--- config.mk ---
export PLATFORM = asap7
export DESIGN_NAME = dsp_pack_scheduler_flat
export DESIGN_NICKNAME = d
export VERILOG_FILES = /design/src/rtl/dsp_pack_scheduler_if.sv /design/src/rtl/dsp_pack_scheduler.sv /design/src/flat_wrapper.sv
export SDC_FILE = /design/constraint.sdc
export NUM_CORES = 1
export LEC_CHECK = 0
export ABC_AREA = 0
export BUFFER_PORTS_ARGS = -buffer_cell BUFx4_ASAP7_75t_R
export CORE_ASPECT_RATIO = 0.8
export CORE_MARGIN = 0.5
export CORE_UTILIZATION = 45
export CORNER = BC
export CTS_BUF_LIST = BUFx8_ASAP7_75t_R
export DETAILED_ROUTE_END_ITERATION = 12
export GPL_ROUTABILITY_DRIVEN = 0
export HOLD_SLACK_MARGIN = 8.0
export PLACE_DENSITY = 0.75
export SYNTH_ARGS = -nofsm -noshare
export SYNTH_HDL_FRONTEND = slang
export SYNTH_SLANG_ARGS = --single-unit
--- constraint.sdc ---
# times in ps, capacitances in fF
create_clock -name clk -period 860 [get_ports clk]
set_input_delay 258 -clock clk [delete_from_list [all_inputs] [get_ports clk]]
set_output_delay 258 -clock clk [all_outputs]
set_load 2 [all_outputs]
--- src/rtl/dsp_pack_scheduler_if.sv ---
// Request, DSP-drive and result bundle between two requesters, the scheduler and the DSP.
// The slave modport is the scheduler's view; master is the surrounding logic.
interface dsp_pack_scheduler_if #(
    parameter int N = 9,
    parameter int M = 9
);
    logic [1:0]     req_valid;
    logic [1:0]     req_ready;
    logic [N-1:0]   req_a0, req_a1;
    logic [M-1:0]   req_b0, req_b1;
    logic           dsp_start;
    logic [1:0]     dsp_mode;
    logic [N-1:0]   dsp_aa;
    logic [M-1:0]   dsp_bb;
    logic [N+M-1:0] dsp_out;
    logic [1:0]     res_valid;
    logic [N+M-1:0] res_data0, res_data1;

    modport slave (
        input  req_valid, req_a0, req_b0, req_a1, req_b1, dsp_out,
        output req_ready, dsp_start, dsp_mode, dsp_aa, dsp_bb,
               res_valid, res_data0, res_data1
    );

    modport master (
        output req_valid, req_a0, req_b0, req_a1, req_b1, dsp_out,
        input  req_ready, dsp_start, dsp_mode, dsp_aa, dsp_bb,
               res_valid, res_data0, res_data1
    );
endinterface

--- src/rtl/dsp_pack_scheduler.sv ---
// Shares one fracturable 9x9 DSP between two requesters: packs two narrow ops into
// dual-lane mode, otherwise issues full-width ops round-robin; a tag pipeline routes products back.
module dsp_pack_scheduler #(
    parameter int N       = 9,
    parameter int M       = 9,
    parameter int DSP_LAT = 1
) (
    input  logic                clk,
    input  logic                rst_n,
    input  logic                pack_en,
    dsp_pack_scheduler_if.slave bus
);
    localparam int W = N + M;

    logic               rr, gnt, pack, issue;
    logic [1:0]         narrow, ready;
    logic [4:0]         a_l0, b_l0;
    logic [3:0]         a_l1, b_l1;
    logic [N-1:0]       aa_nxt, aa_q;
    logic [M-1:0]       bb_nxt, bb_q;
    logic [1:0]         mode_q;
    logic [DSP_LAT:0]   vld_pipe, pk_pipe, own_pipe;
    logic [1:0]         res_valid_q;
    logic [W-1:0]       res0_q, res1_q, lane0, lane1;

    assign narrow[0] = (bus.req_a0[N-1:4] == '0) && (bus.req_b0[M-1:4] == '0);
    assign narrow[1] = (bus.req_a1[N-1:4] == '0) && (bus.req_b1[M-1:4] == '0);
    assign pack      = pack_en && (&bus.req_valid) && (&narrow);
    assign issue     = |bus.req_valid;

    // gnt is the full-issue winner; on a packed issue it stays at rr (the lane-0 owner)
    always_comb begin
        ready = 2'b00;
        gnt   = rr;
        if (pack) begin
            ready = 2'b11;
        end else if (bus.req_valid[rr]) begin
            ready[rr] = 1'b1;
        end else if (bus.req_valid[~rr]) begin
            ready[~rr] = 1'b1;
            gnt        = ~rr;
        end
    end
    assign bus.req_ready = ready;

    assign a_l0 = rr ? bus.req_a1[4:0] : bus.req_a0[4:0];
    assign b_l0 = rr ? bus.req_b1[4:0] : bus.req_b0[4:0];
    assign a_l1 = rr ? bus.req_a0[3:0] : bus.req_a1[3:0];
    assign b_l1 = rr ? bus.req_b0[3:0] : bus.req_b1[3:0];

    always_comb begin
        aa_nxt = gnt ? bus.req_a1 : bus.req_a0;
        bb_nxt = gnt ? bus.req_b1 : bus.req_b0;
        if (pack) begin
            aa_nxt      = '0;
            bb_nxt      = '0;
            aa_nxt[4:0] = a_l0;
            aa_nxt[8:5] = a_l1;
            bb_nxt[4:0] = b_l0;
            bb_nxt[8:5] = b_l1;
        end
    end

    always_ff @(posedge clk or negedge rst_n) begin
        if (!rst_n) begin
            rr     <= 1'b0;
            mode_q <= 2'b00;
            aa_q   <= '0;
            bb_q   <= '0;
        end else if (issue) begin
            mode_q <= pack ? 2'b01 : 2'b00;
            aa_q   <= aa_nxt;
            bb_q   <= bb_nxt;
            if (!pack) rr <= ~gnt;
        end
    end

    // stage 0 rides alongside dsp_start; stage DSP_LAT lines up with dsp_out
    always_ff @(posedge clk or negedge rst_n) begin
        if (!rst_n) begin
            vld_pipe <= '0;
            pk_pipe  <= '0;
            own_pipe <= '0;
        end else begin
            vld_pipe <= {vld_pipe[DSP_LAT-1:0], issue};
            pk_pipe  <= {pk_pipe[DSP_LAT-1:0], pack};
            own_pipe <= {own_pipe[DSP_LAT-1:0], gnt};
        end
    end

    assign bus.dsp_start = vld_pipe[0];
    assign bus.dsp_mode  = mode_q;
    assign bus.dsp_aa    = aa_q;
    assign bus.dsp_bb    = bb_q;

    always_comb begin
        lane0       = '0;
        lane1       = '0;
        lane0[9:0]  = bus.dsp_out[9:0];
        lane1[7:0]  = bus.dsp_out[17:10];
    end

    always_ff @(posedge clk or negedge rst_n) begin
        if (!rst_n) begin
            res_valid_q <= 2'b00;
            res0_q      <= '0;
            res1_q      <= '0;
        end else begin
            res_valid_q <= 2'b00;
            if (vld_pipe[DSP_LAT]) begin
                if (pk_pipe[DSP_LAT]) begin
                    res_valid_q <= 2'b11;
                    if (own_pipe[DSP_LAT]) begin
                        res1_q <= lane0;
                        res0_q <= lane1;
                    end else begin
                        res0_q <= lane0;
                        res1_q <= lane1;
                    end
                end else begin
                    res_valid_q[own_pipe[DSP_LAT]] <= 1'b1;
                    if (own_pipe[DSP_LAT]) res1_q <= bus.dsp_out;
                    else                   res0_q <= bus.dsp_out;
                end
            end
        end
    end

    assign bus.res_valid = res_valid_q;
    assign bus.res_data0 = res0_q;
    assign bus.res_data1 = res1_q;
endmodule

--- src/flat_wrapper.sv ---
// flat-port wrapper written by rule: the top's interface ports become plain ports
module dsp_pack_scheduler_flat 
#(
    parameter int N       = 9,
    parameter int M       = 9,
    parameter int DSP_LAT = 1
)
  (clk, rst_n, pack_en, bus_req_valid, bus_req_a0, bus_req_b0, bus_req_a1, bus_req_b1, bus_dsp_out, bus_req_ready, bus_dsp_start, bus_dsp_mode, bus_dsp_aa, bus_dsp_bb, bus_res_valid, bus_res_data0, bus_res_data1);
  dsp_pack_scheduler_if #(.N(N), .M(M)) bus_i ();
  input  logic clk;
  input  logic rst_n;
  input  logic pack_en;
  input wire logic [$bits(bus_i.req_valid)-1:0] bus_req_valid;
  input wire logic [$bits(bus_i.req_a0)-1:0] bus_req_a0;
  input wire logic [$bits(bus_i.req_b0)-1:0] bus_req_b0;
  input wire logic [$bits(bus_i.req_a1)-1:0] bus_req_a1;
  input wire logic [$bits(bus_i.req_b1)-1:0] bus_req_b1;
  input wire logic [$bits(bus_i.dsp_out)-1:0] bus_dsp_out;
  output wire logic [$bits(bus_i.req_ready)-1:0] bus_req_ready;
  output wire logic [$bits(bus_i.dsp_start)-1:0] bus_dsp_start;
  output wire logic [$bits(bus_i.dsp_mode)-1:0] bus_dsp_mode;
  output wire logic [$bits(bus_i.dsp_aa)-1:0] bus_dsp_aa;
  output wire logic [$bits(bus_i.dsp_bb)-1:0] bus_dsp_bb;
  output wire logic [$bits(bus_i.res_valid)-1:0] bus_res_valid;
  output wire logic [$bits(bus_i.res_data0)-1:0] bus_res_data0;
  output wire logic [$bits(bus_i.res_data1)-1:0] bus_res_data1;
  assign bus_i.req_valid = bus_req_valid;
  assign bus_i.req_a0 = bus_req_a0;
  assign bus_i.req_b0 = bus_req_b0;
  assign bus_i.req_a1 = bus_req_a1;
  assign bus_i.req_b1 = bus_req_b1;
  assign bus_i.dsp_out = bus_dsp_out;
  assign bus_req_ready = bus_i.req_ready;
  assign bus_dsp_start = bus_i.dsp_start;
  assign bus_dsp_mode = bus_i.dsp_mode;
  assign bus_dsp_aa = bus_i.dsp_aa;
  assign bus_dsp_bb = bus_i.dsp_bb;
  assign bus_res_valid = bus_i.res_valid;
  assign bus_res_data0 = bus_i.res_data0;
  assign bus_res_data1 = bus_i.res_data1;
  dsp_pack_scheduler #(.N(N), .M(M), .DSP_LAT(DSP_LAT)) u_core (.clk(clk), .rst_n(rst_n), .pack_en(pack_en), .bus(bus_i));
endmodule
---- Word-level counts from Yosys, hierarchy flattened ----
Cells that the tools add are included.
storage, ports and cells
  flip-flop bits (word level) ............. 65
  input port bits ......................... 59
  logic and storage cells ................. 71
cells by class
  order comparisons ....................... 6
  equal/unequal tests ..................... 1
  muxes and demuxes ....................... 33
  bitwise operators ....................... 3
  reduce and logical (&&, ||, !) cells .... 18
operator list
  kind                                                                          number
  18-bit two-way mux                                                            4
  9-bit two-way mux                                                             4
  5-bit zero test                                                               4
  10-bit two-way mux                                                            2
  1-bit two-way mux                                                             11
  2-bit two-way mux                                                             5
  5-bit two-way mux                                                             2
  2-bit AND reduction                                                           5
  4-bit two-way mux                                                             2
  1-bit logical AND                                                             7
  1-bit by 2-bit less-than comparator with 1-bit output, second input constant  3
  1-bit demux with 1-bit select                                                 3
  1-bit >= comparator, second input constant                                    3
  1-bit NOT                                                                     3
  2-bit by 1-bit != test with 1-bit output, second input constant               1
  2-bit nonzero test                                                            1
  2-bit OR reduction                                                            1

---- Depth between registers and ports, before layout ----
Gate-level depths: netlist of the first run.
  word-level depth ........................ 8
  gate-level depth with buffers ........... 8

---- Worst setup path after synthesis of the first run ----
No wires, ideal clock.
  path type ............................... input port to output port
  from .................................... input bus_req_a0[8]
  to ...................................... output bus_req_ready[1]
  arrival ................................. 381.5 ps
  path slack .............................. 220.5 ps
  cell stages on the path ................. 6
  buffers on the path ..................... 1
  path through ............................ OR4x1 OR4x1 OR3x1 BUFx6f OR2x6 NAND2x1
on the way
  word-level cells in the longest chain between the ends .. 5
ends and longest elaborated chain
  element              line                      source
  start, declared      flat_wrapper.sv:14        input wire logic [$bits(bus_i.req_a0)-1:0] bus_req_a0;
  5-bit zero test      dsp_pack_scheduler.sv:26  assign narrow[0] = (bus.req_a0[N-1:4] == '0) && (bus.req_b0[M-1:4] == '0);
  1-bit logical AND    dsp_pack_scheduler.sv:26
  2-bit AND reduction  dsp_pack_scheduler.sv:28  assign pack = pack_en && (&bus.req_valid) && (&narrow);
  1-bit logical AND    dsp_pack_scheduler.sv:28
  2-bit two-way mux    dsp_pack_scheduler.sv:35  if (pack) begin
  end, declared        flat_wrapper.sv:19        output wire logic [$bits(bus_i.req_ready)-1:0] bus_req_ready;
Every way passes these cells.

---- Worst setup path after layout of the first run ----
  from .................................... input bus_req_valid[1]
  to ...................................... output bus_req_ready[0]
on the way
  word-level cells in the longest chain between the ends .. 5
  elaborated cells between the ends (all ways) .. 10
ends and longest elaborated chain
  element                                                line                      source
  start, declared                                        flat_wrapper.sv:13        input wire logic [$bits(bus_i.req_valid)-1:0] bus_req_valid;
  1-bit two-way mux (implied by the code) (2 in series)  dsp_pack_scheduler.sv:39  end else if (bus.req_valid[~rr]) begin
  2-bit two-way mux                                      dsp_pack_scheduler.sv:39
  2-bit two-way mux                                      dsp_pack_scheduler.sv:37  end else if (bus.req_valid[rr]) begin
  2-bit two-way mux *                                    dsp_pack_scheduler.sv:35
Mark *: on every way between the ends. The rest lies on a longest branch, timed or not. The select of a mux whose other input is x is not followed.

==> results of run 1 <==
-- worst max-delay path: stages --
cell and delay (ps):
BUFx4 18, INVx1 6, BUFx3 25, OR4x1 30
OR3x1 42, OR2x6 33, NAND2x1 8, BUFx4 23
-- kinds of logic after synthesis --
group	after synthesis	share of synthesized area (%)
AND/OR/NAND/NOR	59	11.19
AO/OA/AOI/OAI	103	27.51
flip-flops	64	50.75
other	2	0.1830
buffers and inverters	94	10.37
-- cell usage in the layout (no fill, tap or decap) --
cell type	n
OAI22x1	24
BUFx4	118
INVx4	4
INVx2	2
OR2x6	1
OR4x1	5
AO21x2	1
OR5x1	1
BUFx8	10
OR3x1	9
TIELOx1	1
AOI21x1	8
NAND2x1	12
AOI22x1	24
AO21x1	19
INVx1	68
OA21x2	1
OAI21x1	1
AND2x2	10
AO22x2	1
BUFx3	1
OR2x2	3
DFFASRHQNx1	64
NOR2x1	2
TIEHIx1	64
AND3x1	16
OA211x2	10
AO221x1	10
AO32x1	4
INVx3	1
-- path summary, 6_finish.rpt --
check                                            to  cells past startpoint
min reg2reg                      u_core.own_pipe[1]                      1
max                                bus_req_ready[0]                      8
min in group asynchronous   u_core.bus.res_data1[5]                      1
max in group asynchronous      u_core.bus.dsp_aa[4]                      1
max reg2reg                u_core.bus.res_data0[14]                      5
min                              u_core.own_pipe[1]                      1
-- registers in the layout, summed over array words and instances (netlist names) --
signal,cells
u_core.bus.dsp_bb,9
u_core.bus.res_data1,18
u_core.bus.res_valid,2
u_core.bus.dsp_mode,1
u_core.own_pipe,2
u_core.bus.dsp_aa,9
u_core.vld_pipe,2
u_core.rr,1
u_core.pk_pipe,2
u_core.bus.res_data0,18
-- Yosys cell counts (all sizes together) --
master,number,share of area [%]
BUF,24,3.8
OR4,5,1.1
OAI22,24,7.3
NOR2,2,0.37
AOI22,24,7.3
DFFASRHQN,64,51
TIELO,1,0.091
OR2,4,0.91
NAND2,12,2.2
OR5,1,0.24
OA211,10,2.4
AOI21,8,2.0
AO32,4,0.98
AO21,20,3.7
AO221,10,3.0
AND3,16,2.9
AND2,10,1.8
TIEHI,1,0.091
OAI21,1,0.24
OR3,9,1.6
AO22,1,0.30
INV,70,6.5
OA21,1,0.21
-- through the flow --
step           util (%)  std cells
3_5_place_dp      61.55        546
2_1_floorplan         -        385
5_1_grt           63.65        561
6_report          63.65        561
4_1_cts           63.65        561
3_3_place_gp      61.55        546
-- area by class of cell --
| class | count | share of cell area, % |
|---|---|---|
| Tap cell | 66 | 2.964 |
| Multi-Input combinational cell | 162 | 28.50 |
| Clock inverter | 5 | 0.6063 |
| Sequential cell | 64 | 37.37 |
| Clock buffer | 10 | 2.695 |
| Inverter | 70 | 4.806 |
| Tie cell | 65 | 4.379 |
| Timing Repair Buffer | 119 | 18.68 |
-- layer usage --
metal	vias up	GRT usage, %	share of wire, %
M1	1373	-	-
M2	2058	25.98	37
M3	317	19.54	45
M4	102	3.389	11
M5	0	4.388	6.9
M6	0	0	0
M7	-	0	0
-- where the power goes --
part	switching (mW)	internal [mW]
logic	0.0534	0.0580
clock network	0.0437	0.0553
registers	0.0122	0.118
total	0.109	0.231
==> results.txt, run 1 <==
Die Width = 12.52 um
Final setup margin = 150.2 ps
Post-Synthesis Cells = 322
TritonCTS clock tree = done
DRC viols = 0
Root Driver = BUFx8
Area of the multi-input gates = 18.50 sq um
Status = completed
IO buf count = 118
Max-slew violations = 0
Vias/cell = 6.863
Data required, critical path = 602 ps
Synth cell types = 29
Ant. Diodes = 0
Initial Utilization = 46.87%
DR WL/cell = 1.925 um
Worst-Margin Slew = 164.7 ps
Number of global-route vias before repair = 3,542
Share of layout cells above drive strength 1 = 32.93%
Pre-antenna DRT Iters = 4
Area after DPL = 62.78 sq um
Hold slack = 30.98 ps
Boundary Pins = 120
Crit end category = primary output
Number of nets with antenna violations after detailed routing = 0
TNS Setup = 0 ps
Worst EP arrival = 452 ps
Resize count post-CTS = 0
M4 routed WL = 117 um
Total power = 0.3406 mW
Post-synthesis sequential area ratio = 50.75%
Max Cap Viol = 0
R2R setup slack = 535 ps
GRT Overall Usage = 10.73%
Postcts setup bufs = 0
PD cells = 5246 nW/um^2
Peak supply drop = 1.694 mV
RSZ-0062 raised after global routing = no
CTS clk-pin slew, worst paths = 11 ps
Number of synthesized register bits = 64
Area Growth Syn to Fin = 35.80%
Die area = 128.0 sq um
Worst setup SP type = input pin
Syn Area/Cell = 0.1485 sq um
GRT overflow = 0
Fin area = 64.92 sq um
Final Hold Viols = 0
Hold_buf cts = 0
Lkg Pwr = 30.22 nW
Sinks on the clock net = 64
1st-iter DRT viols = 95
Min Tclk post-route = 709.8 ps
WS Path Type = in2out
Hold Crit Start = u_core.own_pipe[0]
CTS buffer count = 9
Hpwl dp = 825.8 um
Syn Std Cell Area = 47.81 sq um
FF+latch area = 24.26 sq um
Critical Path Start = bus_req_valid[1]
CTS H-tree depth = 3
Routed WL = 1080 um
Core Region = 102.0 sq um
WL M2 = 397 um
Die height = 10.22 um
Via count = 3,850
CTS max path bufs = 2
Achievable frequency = 1409 MHz
Placement Setup Slack = 154.2 ps
Final Cycle Share = 82.53%
M3 Routed Length = 491 um
Cell Rows = 33
Largest net degree at the start of global routing = 65
Final setup skew = 2.421 ps
Setup violations, final = 0
Synth warn = 1
Slew margin rel. = 48.53%
Reg-to-Reg Start = u_core.own_pipe[1]
Fill count = 569
Hold Crit Class = reg2reg
First-pass GRT wire length = 1681 um
Final nets = 550
Worst skew pair latency = 40 ps
CP max FO = 22
Power figures use the tool's default switching activity.
==> run 2, diff against run 1 <==
--- a/config.mk
+++ b/config.mk
@@ -15,7 +15,7 @@
 export DETAILED_ROUTE_END_ITERATION = 12
 export GPL_ROUTABILITY_DRIVEN = 0
 export HOLD_SLACK_MARGIN = 8.0
-export PLACE_DENSITY = 0.75
+export PLACE_DENSITY = 0.78
 export SYNTH_ARGS = -nofsm -noshare
 export SYNTH_HDL_FRONTEND = slang
 export SYNTH_SLANG_ARGS = --single-unit
==> constraint.sdc (replaced) <==
# times in ps, capacitances in fF
create_clock -name clk -period 600 [get_ports clk]
set_input_delay 180 -clock clk [delete_from_list [all_inputs] [get_ports clk]]
set_output_delay 180 -clock clk [all_outputs]
set_load 2 [all_outputs]
==> results.txt, run 2 (synthesis results as in run 1) <==
Setup violations, final = 0
IO buf count = 118
Net Sw Frac = 32.03%
Most frequent cells in the layout = BUFx4 (118), INVx1 (70), DFFASRHQNx1 (64), TIEHIx1 (64)
WS Path Type = in2out
Vias/cell = 6.770
Hpwl dp = 830.7 um
Slew margin rel. = 49.15%
GRT Overall Usage = 10.48%
CP max FO = 13
CTS clk-pin slew, worst paths = 11 ps
Flop pwr share = 39.2%
Min Tclk post-route = 541.6 ps
CTS H-tree depth = 3
Postcts setup bufs = 0
R2R setup slack = 276 ps
Achievable frequency = 1846 MHz
GRT overflow = 0
Die height = 10.22 um
Status = completed
Root Driver = BUFx8
Ant. Diodes = 0
DRC viols = 0
DR WL/cell = 1.931 um
Critical Path Start = bus_req_valid[0]
Area Growth Syn to Fin = 35.53%
Final setup skew = 2.100 ps
Share of layout cells above drive strength 1 = 32.66%
Crit end category = primary output
Max Cap Viol = 0
Final setup margin = 58.41 ps
Most common cell after layout, fill and taps aside = BUFx4
Fill count = 571
1st-iter DRT viols = 115
Hold Crit Class = reg2reg
Initial Utilization = 46.87%
Cell Rows = 33
Peak supply drop = 2.125 mV
Boundary Pins = 120
Final Hold Viols = 0
Logic gate share of total power = 33.6%
TNS Setup = 0 ps
Worst-Margin Slew = 162.7 ps
Worst skew pair latency = 39 ps
Resize count post-CTS = 0
Worst setup SP type = input pin
Reg-to-Reg Start = u_core.own_pipe[1]
Lkg Pwr = 30.14 nW
Sinks on the clock net = 64
Die Width = 12.52 um
Pint = 0.3230 mW
Number of nets with antenna violations after detailed routing = 0
R2R cell count = 5
First-pass GRT wire length = 1635 um
Core Region = 102.0 sq um
CTS buffer count = 9
Via count = 3,805
RSZ-0062 raised after global routing = no
Worst Setup EP = bus_req_ready[0]
Hold slack = 31.33 ps
Number of global-route vias before repair = 3,427
Final Cycle Share = 90.26%
Worst EP arrival = 362 ps
CTS max path bufs = 2
PD cells = 7336 nW/um^2
RR Endpoint = u_core.bus.res_data0[10]
TritonCTS clock tree = done
Die area = 128.0 sq um
Largest net degree at the start of global routing = 65
Switch Pwr = 0.1522 mW
Clk network pwr share = 27.2%
Placement Setup Slack = 62.87 ps
Max-slew violations = 0
Routed WL = 1085 um
Final nets = 551
Hold_buf cts = 0
Data required, critical path = 420 ps
Pre-antenna DRT Iters = 3
## run 2: cell count changes in the layout (fill, tap and decap cells not counted)
cell / before / now
BUFx3: 1 / 2
INVx4: 4 / 2
INVx3: 1 / 0
BUFx8: 10 / 9
INVx2: 2 / 4
INVx1: 68 / 70
## run 2: worst min path at each step
| stage | slack (ps) | endpoint | depth (start not counted) | start |
|---|---|---|---|---|
| 3_5_place_dp | 31 | u_core.pk_pipe[1] | 1 | u_core.pk_pipe[0] |
| 5_1_grt | 32 | u_core.own_pipe[1] | 1 | u_core.own_pipe[0] |
| 3_3_place_gp | 31 | u_core.pk_pipe[1] | 1 | u_core.pk_pipe[0] |
| 6_report | 31 | u_core.pk_pipe[1] | 1 | u_core.pk_pipe[0] |
| 2_1_floorplan | 31 | u_core.own_pipe[1] | 1 | u_core.own_pipe[0] |
| 4_1_cts | 31 | u_core.pk_pipe[1] | 1 | u_core.pk_pipe[0] |
## run 2: routing by layer
| metal | up-vias | wire length [um] | GRT usage, % |
|---|---|---|---|
| M1 | 1375 | - | - |
| M6 | 0 | 0 | 0 |
| M3 | 277 | 488 | 18.52 |
| M4 | 97 | 108 | 3.708 |
| M5 | 2 | 69 | 4.114 |
| M7 | - | 0 | 0 |
| M2 | 2054 | 418 | 25.81 |
## run 2: power groups by stage
stage / Sequential (mW) / Clock [mW] / Combinational, mW
floorplan: 0.185 / 0 / 0.0906
global placement: 0.188 / 0 / 0.159
detailed placement: 0.189 / 0 / 0.160
CTS: 0.186 / 0.131 / 0.160
global route: 0.188 / 0.136 / 0.167
finish: 0.186 / 0.129 / 0.160
## run 2: area by class of cell
class                      instances  area, sq um  area share [%]
clock buffer                       9        1.575           2.430
multi-input combinational        162        18.50           28.56
sequential                        64        24.26           37.44
tap                               66        1.925           2.970
tie                               65        2.843           4.388
clock inverter                     6       0.3499          0.5401
inverter                          70        3.120           4.815
timing repair buffer             120        12.22           18.86
## run 2: worst max-delay path, cell delays in order
cell	delay [ps]
BUFx4	16
INVx1	25
OR4x1	33
OR3x1	41
OR2x6	32
NAND2x1	8
BUFx4	23
## run 2: stage by stage
step | instances | total power [mW] | utilization, % | area, sq um
final | 562 | 0.4753 | 63.52 | 64.79
after global placement | 547 | 0.3472 | 61.64 | 62.87
after CTS | 562 | 0.4773 | 63.52 | 64.79
after global routing | 562 | 0.4899 | 63.52 | 64.79
after floorplan | 385 | 0.2754 | - | 50.56
after detailed placement | 547 | 0.3488 | 61.64 | 62.87
==> run 3, diff against run 2 <==
--- a/config.mk
+++ b/config.mk
@@ -11,7 +11,7 @@
 export CORE_MARGIN = 0.5
 export CORE_UTILIZATION = 45
 export CORNER = BC
-export CTS_BUF_LIST = BUFx8_ASAP7_75t_R
+export CTS_BUF_LIST = BUFx2_ASAP7_75t_R
 export DETAILED_ROUTE_END_ITERATION = 12
 export GPL_ROUTABILITY_DRIVEN = 0
 export HOLD_SLACK_MARGIN = 8.0
==> results.txt, run 3 (synthesis results as in run 1) <==
Final Hold Viols = 0
Pre-antenna DRT Iters = 4
Number of global-route vias before repair = 3,421
Finished Layout Cells = 562
IO buf count = 118
WS Path Type = in2out
Hold slack = 28.39 ps
Die Width = 12.52 um
First-pass GRT wire length = 1630 um
Hold_buf cts = 0
Most frequent cells in the layout = BUFx4 (118), INVx1 (68), DFFASRHQNx1 (64), TIEHIx1 (64)
TNS Setup = 0 ps
PD cells = 6671 nW/um^2
CP max FO = 13
Worst-Margin Slew = 157.6 ps
Sinks on the clock net = 64
Final cell utilization of the core = 62.68%
Resize count post-CTS = 0
Max-slew violations = 0
M3 Usage GRT = 18.55%
Peak supply drop = 1.659 mV
Hpwl dp = 830.7 um
CTS buffer count = 9
Die height = 10.22 um
GRT Overall Usage = 10.47%
Crit end category = primary output
Boundary Pins = 120
M2 Usage GRT = 25.63%
M4 routed WL = 113 um
Setup violations, final = 0
Final setup margin = 57.99 ps
Achievable frequency = 1845 MHz
Worst EP arrival = 362 ps
DR WL/cell = 1.922 um
WL M2 = 410 um
Area Growth Syn to Fin = 33.73%
Ant. Diodes = 0
Final Cycle Share = 90.33%
M3 Routed Length = 483 um
Die area = 128.0 sq um
Most common cell after layout, fill and taps aside = BUFx4
Via count = 3,793
Lkg Pwr = 29.21 nW
TritonCTS clock tree = done
Routed WL = 1080 um
RSZ-0062 raised after global routing = no
Final setup skew = 4.213 ps
Worst setup SP type = input pin
CTS clk-pin slew, worst paths = 24 ps
Largest net degree at the start of global routing = 65
1st-iter DRT viols = 89
Worst skew pair latency = 44 ps
Slew margin rel. = 50.74%
Max Cap Viol = 0
Min Tclk post-route = 542.0 ps
M4 Use GR = 3.421%
Status = completed
Placed cell count = 547
Hold Crit Class = reg2reg
Placement Setup Slack = 62.87 ps
Share of layout cells above drive strength 1 = 33.06%
DRC viols = 0
Initial Utilization = 46.87%
Root Driver = BUFx2
Busiest layer in global routing = M2
CTS max path bufs = 2
Final nets = 551
Vias/cell = 6.749
GRT overflow = 0
Core Region = 102.0 sq um
Postcts setup bufs = 0
CTS H-tree depth = 3
Number of nets with antenna violations after detailed routing = 0
Fill count = 573
Cell Rows = 33
Data required, critical path = 420 ps
==> run 3: changes by cell type in the layout (fill, tap and decap cells not counted) <==
cell	previous run	this run
BUFx2	0	11
BUFx8	9	0
INVx1	70	68
==> run 3: critical path, stage by stage <==
cell and delay, ps:
BUFx4 16, INVx1 25, OR4x1 33, OR3x1 42, OR2x6 32, NAND2x1 8, BUFx4 23
==> run 3: area by class of cell <==
class,count,area [sq um],area share (%)
tap,66,1.925,3.010
multi-input combinational,162,18.50,28.94
tie,65,2.843,4.447
timing repair buffer,120,12.22,19.11
clock buffer,11,0.8019,1.254
inverter,70,3.120,4.880
sequential,64,24.26,37.95
clock inverter,4,0.2624,0.4105
==> run 3: where the power goes <==
group | internal [mW] | switching (mW) | total, mW
registers | 0.168 | 0.0173 | 0.185
logic | 0.0831 | 0.0765 | 0.160
clock network | 0.0267 | 0.0553 | 0.0820
==> run 3: worst paths after layout <==
kind	start	end	slack [ps]	depth (start not counted)
worst max-delay path	bus_req_valid[0]	bus_req_ready[0]	58	7
worst min-delay path	u_core.vld_pipe[0]	u_core.vld_pipe[1]	28	1
worst max register to register	u_core.own_pipe[1]	u_core.bus.res_data0[10]	277	5
worst min register to register	u_core.vld_pipe[0]	u_core.vld_pipe[1]	28	1
max in group asynchronous	rst_n	u_core.bus.dsp_bb[4]	411	1
min in group asynchronous	rst_n	u_core.bus.res_data1[5]	143	1
==> run 3: stage by stage <==
stage | area [sq um] | power [mW]
after floorplan | 50.56 | 0.2754
after global placement | 62.87 | 0.3472
after detailed placement | 62.87 | 0.3488
after CTS | 63.93 | 0.4282
after global routing | 63.93 | 0.4408
final | 63.93 | 0.4265
==> run 3: layer usage <==
layer	vias to the layer above	share of wire, %
M7	-	0
M6	0	0
M5	0	6.8
M4	107	10
M3	278	45
M2	2033	38
M1	1375	-
